--- config.mk ---
export PLATFORM = ihp-sg13g2
export DESIGN_NAME = instr_sequencer_flat
export DESIGN_NICKNAME = d
export VERILOG_FILES = /design/src/rtl/jcpu_pkg.sv /design/src/rtl/instr_sequencer_if.sv /design/src/rtl/instr_sequencer_step_ring.sv /design/src/rtl/instr_sequencer.sv /design/src/flat_wrapper.sv
export SDC_FILE = /design/constraint.sdc
export NUM_CORES = 1
export LEC_CHECK = 0
export BUFFER_PORTS_ARGS = -buffer_cell sg13g2_buf_2
export CELL_PAD_IN_SITES_DETAIL_PLACEMENT = 1
export CELL_PAD_IN_SITES_GLOBAL_PLACEMENT = 1
export CORE_UTILIZATION = 40
export CTS_CLUSTER_DIAMETER = 150
export DETAILED_ROUTE_END_ITERATION = 7
export PLACE_DENSITY = 0.95
export SLEW_MARGIN = 10
export SYNTH_ARGS = -nofsm -noshare
export SYNTH_HDL_FRONTEND = slang
export SYNTH_HIERARCHICAL = 1
export SYNTH_SLANG_ARGS = --single-unit
--- constraint.sdc ---
create_clock -name clk -period 3.4 [get_ports clk]
set_input_delay 0.85 -clock clk [delete_from_list [all_inputs] [get_ports clk]]
set_output_delay 0.85 -clock clk [all_outputs]
set_load 0.005 [all_outputs]
--- src/rtl/jcpu_pkg.sv ---
// ---------------------------------------------------------------------------
// jcpu_pkg
// Shared constants and types for the instruction sequencer: opcode and ALU
// operation encodings, register index width, sequencer phase encoding and
// the control-word bundle produced by the step decoder.
// ---------------------------------------------------------------------------
package jcpu_pkg;

   localparam int REG_IDX_W = 2;
   localparam int NUM_REGS  = 4;

   // Non-ALU opcodes, taken from ir[1:3] when ir[0] = 0.
   typedef enum logic [2:0] {
      OP_LD   = 3'b000,
      OP_ST   = 3'b001,
      OP_DATA = 3'b010,
      OP_JMPR = 3'b011,
      OP_JMP  = 3'b100,
      OP_JCAF = 3'b101,
      OP_CLF  = 3'b110,
      OP_IO   = 3'b111
   } opcode_e;

   // ALU operations, taken from ir[1:3] when ir[0] = 1.
   typedef enum logic [2:0] {
      ALU_ADD = 3'b000,
      ALU_SHR = 3'b001,
      ALU_SHL = 3'b010,
      ALU_NOT = 3'b011,
      ALU_AND = 3'b100,
      ALU_OR  = 3'b101,
      ALU_XOR = 3'b110,
      ALU_CMP = 3'b111
   } alu_op_e;

   typedef enum logic {
      PH_EN  = 1'b0,   // enable only
      PH_SET = 1'b1    // enable + set strobe
   } phase_e;

   // Raw decode of one step, before reset / phase qualification.
   typedef struct packed {
      logic            en_bus1;
      logic            en_iar;
      logic            en_ram;
      logic            en_acc;
      logic [0:NUM_REGS-1] en_reg;
      logic            set_iar;
      logic            set_mar;
      logic            set_acc;
      logic            set_ir;
      logic            set_tmp;
      logic            set_ram;
      logic            set_flags;
      logic [0:NUM_REGS-1] set_reg;
   } ctrl_t;

endpackage

--- src/rtl/instr_sequencer_if.sv ---
// ---------------------------------------------------------------------------
// instr_sequencer_if
// Bundles the sequencer's inputs (step_en, halt, ir, flags) and all of its
// step/control outputs. Modport slave is the sequencer's view, master is the
// view of whatever drives it (datapath or testbench).
// ---------------------------------------------------------------------------
interface instr_sequencer_if;

   logic       step_en;
   logic       halt;
   logic [0:7] ir;
   logic [0:3] flags;

   logic [0:5] bos;
   logic       phase;
   logic       halted;

   logic       en_bus1;
   logic       en_iar;
   logic       en_ram;
   logic       en_acc;
   logic [0:3] en_reg;

   logic       set_iar;
   logic       set_mar;
   logic       set_acc;
   logic       set_ir;
   logic       set_tmp;
   logic       set_ram;
   logic       set_flags;
   logic [0:3] set_reg;
   logic [0:2] alu_op;

   modport slave (
      input  step_en, halt, ir, flags,
      output bos, phase, halted,
      output en_bus1, en_iar, en_ram, en_acc, en_reg,
      output set_iar, set_mar, set_acc, set_ir, set_tmp, set_ram, set_flags,
      output set_reg, alu_op
   );

   modport master (
      output step_en, halt, ir, flags,
      input  bos, phase, halted,
      input  en_bus1, en_iar, en_ram, en_acc, en_reg,
      input  set_iar, set_mar, set_acc, set_ir, set_tmp, set_ram, set_flags,
      input  set_reg, alu_op
   );

endinterface

--- src/rtl/instr_sequencer_step_ring.sv ---
// ---------------------------------------------------------------------------
// step_ring
// Six-step one-hot ring with a two-cycle phase per step and a sticky halt.
// Ports:
//   clk, reset  - clock, synchronous active-high reset
//   i_step_en   - advance qualifier; state holds when 0
//   i_halt      - halt request, only honoured on the step-6 phase-1 advance
//   o_bos       - one-hot step (o_bos[0] = step 1), all zero when halted
//   o_phase     - 0 = enable phase, 1 = enable+set phase
//   o_halted    - sequencer stopped; only reset leaves this state
// ---------------------------------------------------------------------------
module step_ring
   import jcpu_pkg::*;
(
   input  logic       clk,
   input  logic       reset,
   input  logic       i_step_en,
   input  logic       i_halt,
   output logic [0:5] o_bos,
   output logic       o_phase,
   output logic       o_halted
);

   logic [0:5] r_bos;
   phase_e     r_phase;
   logic       r_halted;

   // NOTE: sequential state uses non-blocking assignments so every register
   // samples the pre-edge values of the others, regardless of statement order.
   always_ff @(posedge clk) begin
      if (reset) begin
         r_bos    <= 6'b100000;
         r_phase  <= PH_EN;
         r_halted <= 1'b0;
      end else if (i_step_en && !r_halted) begin
         if (r_phase == PH_EN) begin
            r_phase <= PH_SET;
         end else begin
            r_phase <= PH_EN;
            if (r_bos[5]) begin
               if (i_halt) begin
                  r_bos    <= '0;
                  r_halted <= 1'b1;
               end else begin
                  r_bos <= 6'b100000;
               end
            end else begin
               r_bos <= {1'b0, r_bos[0:4]};   // move one-hot toward step 6
            end
         end
      end
   end

   assign o_bos    = r_bos;
   assign o_phase  = r_phase;
   assign o_halted = r_halted;

endmodule

--- src/rtl/instr_sequencer.sv ---
// ---------------------------------------------------------------------------
// instr_sequencer
// Control unit for a simple 8-bit CPU: the step ring supplies the current
// step and phase, and this module decodes (step, ir, flags) into bus enables,
// register set strobes and the ALU operation.
// Ports:
//   clk, reset - clock, synchronous active-high reset
//   bus        - instr_sequencer_if.slave: step_en/halt/ir/flags in;
//                bos/phase/halted, enables, set strobes and alu_op out
// Enables are live in both phases of a step; set strobes fire only in
// phase 1 of an advancing cycle. Everything is forced low during reset.
// ---------------------------------------------------------------------------
module instr_sequencer
   import jcpu_pkg::*;
(
   input  logic               clk,
   input  logic               reset,
   instr_sequencer_if.slave   bus
);

   logic [0:5]           w_bos;
   logic                 w_phase;
   logic                 w_halted;
   ctrl_t                w_ctrl;
   logic [REG_IDX_W-1:0] w_ra;
   logic [REG_IDX_W-1:0] w_rb;
   opcode_e              w_op;
   logic                 w_alu_cls;
   logic                 w_live;
   logic                 w_strobe;
   logic [0:2]           w_alu_op;

   step_ring u_step_ring (
      .clk       (clk),
      .reset     (reset),
      .i_step_en (bus.step_en),
      .i_halt    (bus.halt),
      .o_bos     (w_bos),
      .o_phase   (w_phase),
      .o_halted  (w_halted)
   );

   assign w_ra      = bus.ir[4:5];
   assign w_rb      = bus.ir[6:7];
   assign w_op      = opcode_e'(bus.ir[1:3]);
   assign w_alu_cls = bus.ir[0];

   // NOTE: every field gets a default before the decode so no path through
   // the if/case tree leaves a signal unassigned and infers a latch.
   always_comb begin
      w_ctrl = '0;
      if (w_bos[0]) begin
         w_ctrl.en_bus1 = 1'b1;
         w_ctrl.en_iar  = 1'b1;
         w_ctrl.set_mar = 1'b1;
         w_ctrl.set_acc = 1'b1;
      end else if (w_bos[1]) begin
         w_ctrl.en_ram = 1'b1;
         w_ctrl.set_ir = 1'b1;
      end else if (w_bos[2]) begin
         w_ctrl.en_acc  = 1'b1;
         w_ctrl.set_iar = 1'b1;
      end else if (w_alu_cls) begin
         if (w_bos[3]) begin
            w_ctrl.en_reg[w_rb] = 1'b1;
            w_ctrl.set_tmp      = 1'b1;
         end else if (w_bos[4]) begin
            w_ctrl.en_reg[w_ra] = 1'b1;
            w_ctrl.set_acc      = 1'b1;
            w_ctrl.set_flags    = 1'b1;
         end else if (w_bos[5] && (alu_op_e'(bus.ir[1:3]) != ALU_CMP)) begin
            // CMP only updates flags; the result is not written back.
            w_ctrl.en_acc        = 1'b1;
            w_ctrl.set_reg[w_rb] = 1'b1;
         end
      end else begin
         case (w_op)
            OP_LD: begin
               if (w_bos[3]) begin
                  w_ctrl.en_reg[w_ra] = 1'b1;
                  w_ctrl.set_mar      = 1'b1;
               end else if (w_bos[4]) begin
                  w_ctrl.en_ram        = 1'b1;
                  w_ctrl.set_reg[w_rb] = 1'b1;
               end
            end
            OP_ST: begin
               if (w_bos[3]) begin
                  w_ctrl.en_reg[w_ra] = 1'b1;
                  w_ctrl.set_mar      = 1'b1;
               end else if (w_bos[4]) begin
                  w_ctrl.en_reg[w_rb] = 1'b1;
                  w_ctrl.set_ram      = 1'b1;
               end
            end
            OP_DATA: begin
               if (w_bos[3]) begin
                  w_ctrl.en_bus1 = 1'b1;
                  w_ctrl.en_iar  = 1'b1;
                  w_ctrl.set_mar = 1'b1;
                  w_ctrl.set_acc = 1'b1;
               end else if (w_bos[4]) begin
                  w_ctrl.en_ram        = 1'b1;
                  w_ctrl.set_reg[w_rb] = 1'b1;
               end else if (w_bos[5]) begin
                  w_ctrl.en_acc  = 1'b1;
                  w_ctrl.set_iar = 1'b1;
               end
            end
            OP_JMPR: begin
               if (w_bos[3]) begin
                  w_ctrl.en_reg[w_rb] = 1'b1;
                  w_ctrl.set_iar      = 1'b1;
               end
            end
            OP_JMP: begin
               if (w_bos[3]) begin
                  w_ctrl.en_iar  = 1'b1;
                  w_ctrl.set_mar = 1'b1;
               end else if (w_bos[4]) begin
                  w_ctrl.en_ram  = 1'b1;
                  w_ctrl.set_iar = 1'b1;
               end
            end
            OP_JCAF: begin
               // s4/s5 step IAR past the target byte; s6 loads the target
               // only when a selected flag (ir[4:7] = C,A,E,Z mask) is set.
               if (w_bos[3]) begin
                  w_ctrl.en_bus1 = 1'b1;
                  w_ctrl.en_iar  = 1'b1;
                  w_ctrl.set_mar = 1'b1;
                  w_ctrl.set_acc = 1'b1;
               end else if (w_bos[4]) begin
                  w_ctrl.en_acc  = 1'b1;
                  w_ctrl.set_iar = 1'b1;
               end else if (w_bos[5] && |(bus.ir[4:7] & bus.flags)) begin
                  w_ctrl.en_ram  = 1'b1;
                  w_ctrl.set_iar = 1'b1;
               end
            end
            OP_CLF: begin
               if (w_bos[3]) begin
                  w_ctrl.en_bus1   = 1'b1;
                  w_ctrl.set_flags = 1'b1;
               end
            end
            OP_IO: ;
         endcase
      end
   end

   assign w_alu_op = (w_bos[4] && w_alu_cls) ? bus.ir[1:3] : 3'b000;

   // A reset cycle must never strobe, even if the ring is mid-instruction.
   assign w_live   = ~reset;
   assign w_strobe = w_phase & bus.step_en & ~reset;

   assign bus.bos       = w_bos;
   assign bus.phase     = w_phase;
   assign bus.halted    = w_halted;

   assign bus.en_bus1   = w_ctrl.en_bus1 & w_live;
   assign bus.en_iar    = w_ctrl.en_iar  & w_live;
   assign bus.en_ram    = w_ctrl.en_ram  & w_live;
   assign bus.en_acc    = w_ctrl.en_acc  & w_live;
   assign bus.en_reg    = w_ctrl.en_reg  & {NUM_REGS{w_live}};

   assign bus.set_iar   = w_ctrl.set_iar   & w_strobe;
   assign bus.set_mar   = w_ctrl.set_mar   & w_strobe;
   assign bus.set_acc   = w_ctrl.set_acc   & w_strobe;
   assign bus.set_ir    = w_ctrl.set_ir    & w_strobe;
   assign bus.set_tmp   = w_ctrl.set_tmp   & w_strobe;
   assign bus.set_ram   = w_ctrl.set_ram   & w_strobe;
   assign bus.set_flags = w_ctrl.set_flags & w_strobe;
   assign bus.set_reg   = w_ctrl.set_reg   & {NUM_REGS{w_strobe}};

   assign bus.alu_op    = w_live ? w_alu_op : 3'b000;

endmodule

--- src/flat_wrapper.sv ---
// flat-port wrapper written by rule: the top's interface ports become plain ports
module instr_sequencer_flat import jcpu_pkg::*;
  (clk, reset, bus_step_en, bus_halt, bus_ir, bus_flags, bus_bos, bus_phase, bus_halted, bus_en_bus1, bus_en_iar, bus_en_ram, bus_en_acc, bus_en_reg, bus_set_iar, bus_set_mar, bus_set_acc, bus_set_ir, bus_set_tmp, bus_set_ram, bus_set_flags, bus_set_reg, bus_alu_op);
  instr_sequencer_if bus_i ();
  input  logic clk;
  input  logic reset;
  input wire logic [$bits(bus_i.step_en)-1:0] bus_step_en;
  input wire logic [$bits(bus_i.halt)-1:0] bus_halt;
  input wire logic [$bits(bus_i.ir)-1:0] bus_ir;
  input wire logic [$bits(bus_i.flags)-1:0] bus_flags;
  output wire logic [$bits(bus_i.bos)-1:0] bus_bos;
  output wire logic [$bits(bus_i.phase)-1:0] bus_phase;
  output wire logic [$bits(bus_i.halted)-1:0] bus_halted;
  output wire logic [$bits(bus_i.en_bus1)-1:0] bus_en_bus1;
  output wire logic [$bits(bus_i.en_iar)-1:0] bus_en_iar;
  output wire logic [$bits(bus_i.en_ram)-1:0] bus_en_ram;
  output wire logic [$bits(bus_i.en_acc)-1:0] bus_en_acc;
  output wire logic [$bits(bus_i.en_reg)-1:0] bus_en_reg;
  output wire logic [$bits(bus_i.set_iar)-1:0] bus_set_iar;
  output wire logic [$bits(bus_i.set_mar)-1:0] bus_set_mar;
  output wire logic [$bits(bus_i.set_acc)-1:0] bus_set_acc;
  output wire logic [$bits(bus_i.set_ir)-1:0] bus_set_ir;
  output wire logic [$bits(bus_i.set_tmp)-1:0] bus_set_tmp;
  output wire logic [$bits(bus_i.set_ram)-1:0] bus_set_ram;
  output wire logic [$bits(bus_i.set_flags)-1:0] bus_set_flags;
  output wire logic [$bits(bus_i.set_reg)-1:0] bus_set_reg;
  output wire logic [$bits(bus_i.alu_op)-1:0] bus_alu_op;
  assign bus_i.step_en = bus_step_en;
  assign bus_i.halt = bus_halt;
  assign bus_i.ir = bus_ir;
  assign bus_i.flags = bus_flags;
  assign bus_bos = bus_i.bos;
  assign bus_phase = bus_i.phase;
  assign bus_halted = bus_i.halted;
  assign bus_en_bus1 = bus_i.en_bus1;
  assign bus_en_iar = bus_i.en_iar;
  assign bus_en_ram = bus_i.en_ram;
  assign bus_en_acc = bus_i.en_acc;
  assign bus_en_reg = bus_i.en_reg;
  assign bus_set_iar = bus_i.set_iar;
  assign bus_set_mar = bus_i.set_mar;
  assign bus_set_acc = bus_i.set_acc;
  assign bus_set_ir = bus_i.set_ir;
  assign bus_set_tmp = bus_i.set_tmp;
  assign bus_set_ram = bus_i.set_ram;
  assign bus_set_flags = bus_i.set_flags;
  assign bus_set_reg = bus_i.set_reg;
  assign bus_alu_op = bus_i.alu_op;
  instr_sequencer u_core (.clk(clk), .reset(reset), .bus(bus_i));
endmodule
### Word level (Yosys, flattened, before mapping)

Cells that the tools add are included.

| operators by class | value |
|---|---|
| eq/ne operators | 7 |
| bitwise gates (word level) | 19 |
| magnitude comparators | 4 |
| reductions and logical operators | 15 |
| multiplexer cells | 68 |

Operators with widths:

| operator | count |
|---|---|
| 4-bit 2-to-1 mux | 10 |
| 1-bit 2-to-1 mux | 26 |
| 7-bit 2-to-1 mux | 3 |
| 5-bit 2-to-1 mux | 4 |
| 2-bit 2-to-1 mux | 8 |
| 8-bit 2-to-1 mux | 2 |
| 1-bit bitwise AND | 13 |
| 4-bit bitwise AND | 3 |
| 3-bit 2-to-1 mux | 4 |
| 6-bit 2-to-1 mux | 2 |
| 4-bit one-hot mux with 3 select lines | 1 |
| 3-bit equality test, second input constant | 3 |
| 1-bit one-hot mux with 2 select lines | 4 |
| 3-bit by 2-bit equality test with 1-bit output, second input constant | 2 |
| 3-bit greater-or-equal comparator, second input constant | 2 |
| 1-bit logical AND | 6 |
| 3-bit by 1-bit less-than comparator with 1-bit output, second input constant | 2 |
| 2-bit inverter with 3-bit output | 2 |
| 2-bit OR reduction | 3 |
| 1-bit demux with 2-bit select | 2 |
| 1-bit one-hot mux with 4 select lines | 1 |
| 4-bit AND reduction | 1 |
| 4-bit OR reduction | 1 |
| 3-bit by 1-bit equality test with 1-bit output, second input constant | 1 |
| 7 further kinds | 7 |

| storage, ports and cells | value |
|---|---|
| logic and storage cells | 116 |
| bits of input ports | 16 |
| output and inout port bits | 30 |
| register bits after elaboration | 8 |

### Depth between registers and ports, before layout

Gate-level depths: netlist of the first run.

| logic depth | value |
|---|---|
| word-level depth | 13 |
| depth in mapped cells | 6 |
| gate-level depth less buffers | 4 |

### Cells and area by module

The synthesis of the first run kept the hierarchy.

Modules (own cells, without submodules):

| module | cells each | seq. area each (um2) | instances | area each (um2) |
|---|---|---|---|---|
| instr_sequencer | 130 | 0.0 | 1 | 1239.1 |
| step_ring | 36 | 391.9 | 1 | 669.5 |

### Worst setup path before layout of the first run

OpenSTA, ideal clock, no wires.

| timing | value |
|---|---|
| path type | input to output |
| from | in reset |
| to | out bus_set_reg[2] |
| arrival | 1460 ps |
| setup slack | 1090 ps |
| stages | 5 |
| path buffers | 1 |
| data required time | 2550 ps |
| cells stage by stage | buf_16 -> nor2_2 -> nand4_1 -> nand2b_2 -> nor4_1 |

| between the ends | value |
|---|---|
| word-level cells in the longest chain between the ends | 3 |

RTL lines:

| item | RTL line | RTL |
|---|---|---|
| start: declaration | flat_wrapper.sv:6 | `input logic reset;` |
| 1-bit inverter | instr_sequencer.sv:156 | `assign w_strobe = w_phase & bus.step_en & ~reset;` |
| 1-bit bitwise AND | instr_sequencer.sv:156 |  |
| 4-bit bitwise AND | instr_sequencer.sv:175 | `assign bus.set_reg = w_ctrl.set_reg & {NUM_REGS{w_strobe}};` |
| end: declaration | flat_wrapper.sv:26 | `output wire logic [$bits(bus_i.set_reg)-1:0] bus_set_reg;` |

No other way between the ends.

### Final worst setup path of the first run

| timing | value |
|---|---|
| from | in bus_ir[6] |
| to | out bus_en_reg[3] |

| between the ends | value |
|---|---|
| word-level cells in the longest chain between the ends | 7 |
| elaborated cells between the ends (all ways) | 9 |
| classes of those cells | eq/ne: 2; mux: 5; bitwise: 1; reduce/logical: 1 |

RTL lines:

| item | RTL line | RTL |
|---|---|---|
| start: declaration | flat_wrapper.sv:9 | `input wire logic [$bits(bus_i.ir)-1:0] bus_ir;` |
| 3-bit by 2-bit equality test with 1-bit output, or another cell as far along | instr_sequencer.sv:77 | `case (w_op)` |
| 4-bit one-hot mux with 3 select lines (*) | instr_sequencer.sv:77 |  |
| 5-bit 2-to-1 mux (*) | instr_sequencer.sv:63 | `end else if (w_alu_cls) begin` |
| 4-bit 2-to-1 mux (*) | instr_sequencer.sv:60 | `end else if (w_bos[2]) begin` |
| 8-bit 2-to-1 mux (*) | instr_sequencer.sv:57 | `end else if (w_bos[1]) begin` |
| 7-bit 2-to-1 mux (*) | instr_sequencer.sv:52 | `if (w_bos[0]) begin` |
| 4-bit bitwise AND (*) | instr_sequencer.sv:166 | `assign bus.en_reg = w_ctrl.en_reg & {NUM_REGS{w_live}};` |
| end: declaration | flat_wrapper.sv:18 | `output wire logic [$bits(bus_i.en_reg)-1:0] bus_en_reg;` |

Every way passes the cells marked *; elsewhere a longest branch is shown, timed or not.

==> results of run 1 <==
## state kept, by name (all words and copies together) (netlist names)
signal and cells:
u_core/u_step_ring/o_bos 6, u_core/u_step_ring/o_halted 1, u_core/u_step_ring/o_phase 1
## area by class of cell
class / count / area (µm²)
clock buffers: 3 / 27.2
fillers: 363 / 2040
inverters: 9 / 49.0
multi-input cells: 138 / 1330
flip-flops and latches: 8 / 392
tie cells: 8 / 58.1
repair buffers: 59 / 510
## cell families (layout without fill, tap and decap cells)
group,after synthesis,count (layout),share of synthesized area
xor+xnor,1,1,0.00761
simple gates,94,94,0.456
other cells,1,8,0.00380
flops,8,8,0.205
mux,1,1,0.00951
compound gates,42,42,0.225
buf+inv,19,71,0.0922
## layer usage
layer   vias up  GRT usage  routed length, µm
Metal3       23      0.115               2670
Metal2      707      0.188               3060
Metal1      712          -                  -
Metal4        0          0                 71
Metal5        -          0                  0
## worst max-delay path, delay by kind of cell
family / cells / cell delay, ns
and+or+nand+nor: 2 / 0.32
buffers and inverters: 3 / 0.35
AOI/OAI and AO/OA: 2 / 0.27
## worst paths after layout
path,from,endpoint,slack (ns),cells past startpoint
worst max register to register,u_core/u_step_ring/o_phase,u_core/u_step_ring/o_bos[0],2.29,4
worst min-delay path,u_core/u_step_ring/o_bos[4],u_core/u_step_ring/o_bos[4],0.37,2
worst max-delay path,bus_ir[6],bus_en_reg[3],0.76,7
worst min register to register,u_core/u_step_ring/o_bos[4],u_core/u_step_ring/o_bos[4],0.37,2
## metrics by stage
stage,power (mW),setup WS [ns]
after global routing,0.234,0.665
after global placement,0.182,0.850
after detailed placement,0.185,0.803
after floorplan,0.164,1.09
after CTS,0.221,0.796
final,0.221,0.758
## power breakdown
group	switching [mW]	internal (mW)	total, mW
Clock	0.0196	0.0174	0.0371
Combinational	0.0323	0.0204	0.0527
Sequential	0.00160	0.129	0.131
Total	0.0535	0.167	0.221
## cell usage in the layout (no fill, tap or decap), types with 4 or more instances in the layout
cell and count:
o21ai_1 16, inv_1 9, and2_1 4, buf_1 14, nor2b_1 7, nand2_1 14
nand3b_1 6, tiehi 8, a21oi_1 15, dfrbpq_1 8, nor3_1 16, a221oi_1 8
nand2b_1 8, buf_2 48, nand4_1 7, nand3_1 4, nor2_1 15
==> out/metrics.yaml, run 1 <==
n_antenna_cell: 0
irDropWorstVdd_mv: 1.36
io_buffers: 45
drv_fanout: 0
placedInstanceArea_um2: 2340
fin_util: 0.537
cts_setup_buffers: 0
dr_total_vias: 1442
antenna_found_initial: 0
overflow: 0
final_cell_count_no_fill: 225
first_pass_iters: 4
drv_slew: 0
grt_first_pass_wirelength_mm: 9.13
setup_viol: 0
drt-initial-drc-count: 87
clkLatencyLatePin_ns: 0.15
cts_buffer_depth: 2
clockRootBuffer: "buf_2"
worst_path_max_delay_cell: "nor2_1"
fin_skew_ns: 0.00183
synth_area_um2: 1910
ys_seq_area_frac: 0.205
yosysUniqueCellTypes: 29
cts_resized: 0
maxCapViolations: 0
critical_path.max_stage_delay_ns: 0.17
io_pins: 46
synth_seq_cells: 8
cp-end-kind: "primary output"
cts_max_level: 1
status: "finished clean"
core_um2: 4410
cp.required_ns: 2.55
synthCells: 166
vias_per_cell: 6.41
worstPathArrival_ns: 1.79
worstMarginPinSlew_ns: 0.293
yosys.area.top_type: "dfrbpq_1"
clk_pin_slew_ns: 0.05
track_usage: 0.0734
max_clock_freq_mhz: 378
grt_start_max_net_pins: 9
timing.final.crit_period_ns: 2.64
crit_top_cell: "buf_2"
drive_gt1_frac: 0.236
p_per_area_nw_per_um2: 93.2
fin_tns_setup_ns: 0
dp.cells: 222
dp_hpwl_mm: 4.77
drc: 0
leakagePower_nw: 109
clock-sinks: 8
synth_ff_type: "dfrbpq_1"
ant_nets: 0
routedWlPerCell_um: 25.8
nNetsFinal: 243
synth_top_area_share: 0.205
cts_tree: "done"
totalWireLength_mm: 5.80
relSlewSlack: 0.883
syn_avg_cell_area_um2: 11.5
cts_made_buffers: 3
rows: 17
fin_area_um2: 2370
path_class: "in2out"
holdBufCountCts: 0
crit_path_cell_trace: "buf_2 > buf_1 > nand3b_1 > nor2_1 > a21oi_1 > a221oi_1 > buf_2"
die-area_um2: 10800
period_share: 0.777
rsz0062_at_grt: "no"
startpoint_type: "input port"
tap_cells: 0
area_delta_synth_final_pct: 24.1
timing.hold.ws_ns: 0.371
synthTopCellsByArea: "dfrbpq_1, nor3_1, o21ai_1, a21oi_1, a221oi_1"
path_max_fanout: 7
die_h_um: 104
hold_viol_final: 0
initial_core_util: 0.433
gp_congestion: 0.511
grt_pass1_vias: 1432
hold_path_class: "reg2reg"
yosys_warnings: 5
synth_common_cells: "nor3_1, o21ai_1, a21oi_1, nor2_1, nand2_1"
die_w_um: 104
Power figures use the tool's default switching activity.
==> run 2: changes to the inputs <==
--- a/config.mk
+++ b/config.mk
@@ -8,10 +8,10 @@
 export BUFFER_PORTS_ARGS = -buffer_cell sg13g2_buf_2
 export CELL_PAD_IN_SITES_DETAIL_PLACEMENT = 1
 export CELL_PAD_IN_SITES_GLOBAL_PLACEMENT = 1
-export CORE_UTILIZATION = 40
+export CORE_UTILIZATION = 33
 export CTS_CLUSTER_DIAMETER = 150
 export DETAILED_ROUTE_END_ITERATION = 7
-export PLACE_DENSITY = 0.95
+export PLACE_DENSITY = 0.88
 export SLEW_MARGIN = 10
 export SYNTH_ARGS = -nofsm -noshare
 export SYNTH_HDL_FRONTEND = slang
==> constraint.sdc (replaced) <==
create_clock -name clk -period 2.2 [get_ports clk]
set_input_delay 0.55 -clock clk [delete_from_list [all_inputs] [get_ports clk]]
set_output_delay 0.55 -clock clk [all_outputs]
set_load 0.005 [all_outputs]
==> run 2 against run 1 <==
  * Total power is 65% higher
  * Cell count up 1.3%
  * Worst hold slack got worse by 0.047 ns
  * Wire length shrank 5.1%
  * Die area is 14% higher
  * Sequential share of layout area decreased by 0.27 points
  * Critical path depth stayed put
==> out/metrics.yaml, run 2 (synthesis gave the netlist of run 1 again) <==
status: "finished clean"
cts_setup_buffers: 0  # unchanged
dp_slack_ns: 0.179  # -0.625 ns
worst_path_max_delay_cell: "a221oi_1"
critical_path.max_stage_delay_ns: 0.25  # +0.08 ns
die-area_um2: 12300  # +14%
maxCapViolations: 0  # unchanged
min_path_cells: 2  # unchanged
fin_util: 0.445  # -0.0920
relSlewSlack: 0.873  # -0.00994
holdBufCountCts: 0  # unchanged
nNetsFinal: 246  # +1.2%
core_um2: 5410  # +23%
vias_per_cell: 5.99  # -6.6%
fin_area_um2: 2410  # +1.7%
reg2reg_depth: 4  # unchanged
startpoint_type: "input port"
crit_top_cell: "buf_2"
layout_common_cells: "buf_2, buf_1, nor3_1, o21ai_1"
cts_buffer_depth: 2  # unchanged
crit_path_cell_trace: "buf_2 > buf_1 > nand2_1 > and2_1 > a221oi_1 > nor4_1 > buf_2"
clock-sinks: 8  # unchanged
track_usage: 0.0610  # -0.0124
cts_made_buffers: 3  # unchanged
initial_core_util: 0.353  # -0.0801
hold_path_class: "reg2reg"
io_buffers: 45  # unchanged
final_common_cell: "buf_2"
cts_resized: 0  # unchanged
rows: 19  # +2
dp_hpwl_mm: 4.66  # -2.3%
hold_viol_final: 0  # unchanged
path_class: "in2out"
tap_cells: 0  # unchanged
clockRootBuffer: "buf_4"
timing.final.crit_period_ns: 2.02
rsz0062_at_grt: "no"
grt_start_max_net_pins: 9  # unchanged
use_metal4: 0  # unchanged
setup_ws_ns: 0.180  # -0.578 ns
gp_congestion: 0.486  # -4.9%
worstMarginPinSlew_ns: 0.318  # +0.0249 ns
n_antenna_cell: 0  # unchanged
path_max_fanout: 7  # unchanged
area_delta_synth_final_pct: 26.2
die_w_um: 111  # +6.7%
overflow: 0  # unchanged
antenna_found_initial: 0  # unchanged
worstPathArrival_ns: 1.47  # -0.32 ns
clkLatencyLatePin_ns: 0.16  # about the same
drc: 0  # unchanged
placedInstanceArea_um2: 2370  # +1.0%
leakagePower_nw: 169  # +55%
cp-end-kind: "primary output"
largest_register_ff_count: 6  # unchanged
max_clock_freq_mhz: 495
cp.required_ns: 1.65  # -0.90 ns
metal3_usage: 0.0953  # -0.0195
die_h_um: 111  # +6.7%
metal2_usage: 0.157  # -0.0314
p_per_area_nw_per_um2: 151  # +62%
routedWlPerCell_um: 24.1  # -6.4%
grt_first_pass_wirelength_mm: 8.88  # -2.7%
io_pins: 46  # unchanged
irDropWorstVdd_mv: 1.00  # -26%
drv_slew: 0  # unchanged
cts_tree: "done"
fin_tns_setup_ns: 0  # unchanged
drive_gt1_frac: 0.237  # +0.00129
setup_viol: 0  # unchanged
cts_max_level: 1  # unchanged
grt_pass1_vias: 1440  # +0.56%
ant_nets: 0  # unchanged
drt-initial-drc-count: 101  # +16%
first_pass_iters: 4  # unchanged
drv_fanout: 0  # unchanged
clk_pin_slew_ns: 0.04  # about the same
top_usage_layer: "Metal2"
fin_skew_ns: 0.00262  # +0.000782 ns
totalWireLength_mm: 5.50  # -5.1%
dr_total_vias: 1365  # -5.3%
period_share: 0.918
==> run 2: cell count changes in the layout (fill, tap and decap cells not counted) <==
cell,delta
buf_4,+3
buf_1,+2
buf_2,-2
==> run 2: where the power goes <==
part	internal (mW)	total [mW]	switching, mW
Clock	0.0498	0.0804	0.0305
Combinational	0.0320	0.0801	0.0480
Sequential	0.201	0.204	0.00329
==> run 2: worst max-delay path: cells and delay by family <==
family	cells	cell delay [ns]
AOI/OAI and AO/OA	1	0.25
buffers and inverters	3	0.32
and+or+nand+nor	3	0.34
==> run 2: path summary, 6_finish.rpt <==
check / slack [ns] / end / start
worst max-delay path: 0.18 / bus_set_reg[2] / bus_ir[6]
worst min-delay path: 0.32 / u_core/u_step_ring/o_halted / u_core/u_step_ring/o_halted
worst max register to register: 1.07 / u_core/u_step_ring/o_bos[0] / u_core/u_step_ring/o_phase
worst min register to register: 0.32 / u_core/u_step_ring/o_halted / u_core/u_step_ring/o_halted
==> run 2: metrics by stage <==
stage,instances,power (mW),hold WS (ns)
global route,228,0.382,0.347
floorplan,173,0.253,0.293
CTS,228,0.367,0.330
global placement,225,0.284,0.317
finish,228,0.364,0.324
detailed placement,225,0.285,0.318
==> run 2: cell type report <==
class                   instances  area [µm²]
tie cells                       8        58.1
inverters                       9        49.0
flip-flops and latches          8         392
clock buffers                   3        43.5
multi-input cells             138        1330
repair buffers                 62         533
fillers                       457        3000
==> run 2: layer usage <==
layer   up-vias  wire [µm]
Metal5        -          0
Metal3        2       2510
Metal4        0          4
Metal2      640       2990
Metal1      723          -
==> run 3: changes to the inputs <==
==> constraint.sdc (replaced) <==
create_clock -name clk -period 1.8 [get_ports clk]
set_input_delay 0.45 -clock clk [delete_from_list [all_inputs] [get_ports clk]]
set_output_delay 0.45 -clock clk [all_outputs]
set_load 0.005 [all_outputs]
==> run 3 against run 2 <==
  * Combinational power up 24%
  * Sequential share of layout area down 0.29 points
  * Cell count up 2.2%
  * Register-to-register slack worse by 0.43 ns
  * Setup slack worse by 0.11 ns
  * Global-route usage up 0.38 points
  * Critical path depth up 1
  * First-iteration DRC count up 54%
  * Non-clock buffer count up 5
  * Clock-buffer cell count unchanged
  * Worst hold slack better by 0.023 ns
  * Largest power group unchanged
  * Highest routed layer unchanged
==> out/metrics.yaml, run 3 (synthesis gave the netlist of run 1 again) <==
status: "finished clean"
fin_util: 0.453  # +0.00805
vias_per_cell: 6.06  # +1.2%
cp.required_ns: 1.35  # -0.30 ns
reg2reg_depth: 4  # unchanged
worstMarginPinSlew_ns: 0.308  # -0.0100 ns
rows: 19  # unchanged
cts_made_buffers: 3  # unchanged
first_pass_iters: 4  # unchanged
hold_path_class: "reg2reg"
path_max_fanout: 7  # unchanged
ant_nets: 0  # unchanged
timing.final.crit_period_ns: 1.73
drv_fanout: 0  # unchanged
initial_core_util: 0.353  # unchanged
max_clock_freq_mhz: 579
min_path_cells: 2  # unchanged
nFillCells: 467  # +2.2%
final_common_cell: "buf_2"
cts_tree: "done"
worstPathArrival_ns: 1.28  # -0.19 ns
relSlewSlack: 0.877  # +0.00400
cts_max_level: 1  # unchanged
cts_buffer_depth: 2  # unchanged
regToRegSetupSlack_ns: 0.64  # -0.43 ns
period_share: 0.960
r2r_end: "u_core/u_step_ring/o_bos[0]"
min_to: "u_core/u_step_ring/o_halted"
clk_pin_slew_ns: 0.04  # about the same
track_usage: 0.0648  # +0.00378
cp-end-kind: "primary output"
grt_pass1_vias: 1426  # -0.97%
irDropWorstVdd_mv: 1.24  # +24%
clkLatencyLatePin_ns: 0.16  # about the same
tap_cells: 0  # unchanged
reg2reg_from: "u_core/u_step_ring/o_phase"
drc: 0  # unchanged
overflow: 0  # unchanged
nNetsFinal: 251  # +2.0%
path_class: "in2out"
largest_register_ff_count: 6  # unchanged
gp_congestion: 0.484  # -0.45%
cts_setup_buffers: 0  # unchanged
holdBufCountCts: 0  # unchanged
grt_first_pass_wirelength_mm: 9.24  # +4.1%
drt-initial-drc-count: 156  # +54%
totalWireLength_mm: 5.66  # +2.8%
die_w_um: 111  # unchanged
hold_viol_final: 0  # unchanged
p_per_area_nw_per_um2: 183  # +21%
die-area_um2: 12300  # unchanged
n_antenna_cell: 0  # unchanged
area_delta_synth_final_pct: 28.5
drv_slew: 0  # unchanged
final_cell_count_no_fill: 233  # +2.2%
grt_start_max_net_pins: 9  # unchanged
antenna_found_initial: 0  # unchanged
clockRootBuffer: "buf_4"
io_pins: 46  # unchanged
cts_resized: 0  # unchanged
clock-sinks: 8  # unchanged
timing.hold.ws_ns: 0.347  # +0.0235 ns
layout_common_cells: "buf_2, buf_1, nor3_1, o21ai_1"
setup_viol: 0  # unchanged
die_h_um: 111  # unchanged
leakagePower_nw: 163  # -3.6%
dp.cells: 227  # +0.89%
io_buffers: 45  # unchanged
drive_gt1_frac: 0.236  # -0.000791
dp_hpwl_mm: 4.70  # +1.0%
hold_start: "u_core/u_step_ring/o_halted"
fin_skew_ns: 0.00279  # +0.000175 ns
dr_total_vias: 1411  # +3.4%
startpoint_type: "input port"
maxCapViolations: 0  # unchanged
routedWlPerCell_um: 24.3  # +0.63%
core_um2: 5410  # unchanged
[run 3: cell types whose count changed in the layout (fill, tap and decap cells not counted)]
cell   previous run  this run
buf_4             3         4
buf_1            16        20
[run 3: worst max path at each step]
stage | start | endpoint | depth (start not counted)
after floorplan | reset | bus_set_reg[2] | 5
after global placement | bus_ir[7] | bus_en_reg[2] | 7
after detailed placement | bus_ir[6] | bus_en_ram | 7
after CTS | bus_ir[6] | bus_en_ram | 7
after global routing | bus_ir[6] | bus_set_acc | 8
final | bus_ir[6] | bus_set_acc | 8
[run 3: area by class of cell]
class	count	area (µm²)	share of cell area
tie	8	58.1	0.0237
multi-input combinational	138	1330	0.544
sequential	8	392	0.160
timing repair buffer	67	577	0.235
clock buffer	3	43.5	0.0178
inverter	9	49.0	0.0200
[run 3: worst max-delay path, cell delays in order]
cell	delay (ns)
buf_2	0.08
buf_1	0.14
nand3b_1	0.15
buf_1	0.12
o21ai_1	0.05
a221oi_1	0.09
nor3_1	0.10
buf_2	0.10
[run 3: metal layers]
layer | vias up | track usage | wire length, µm
Metal1 | 734 | - | -
Metal2 | 667 | 0.168 | 3020
Metal3 | 10 | 0.0996 | 2590
Metal4 | 0 | 0 | 48
Metal5 | - | 0 | 0
[run 3: power by group]
| group | switching, mW | internal [mW] |
|---|---|---|
| registers | 0.00419 | 0.245 |
| clock network | 0.0393 | 0.0609 |
| logic | 0.0596 | 0.0396 |
[run 3: through the flow]
stage	area, µm²	worst slack [ns]	total power [mW]	setup TNS [ns]
after global routing	2450	-0.0158	0.473	-0.0295
after CTS	2420	0.0843	0.451	0
after global placement	2380	0.114	0.347	0
after detailed placement	2380	0.0919	0.349	0
after floorplan	1960	0.290	0.309	0
final	2450	0.0716	0.449	0
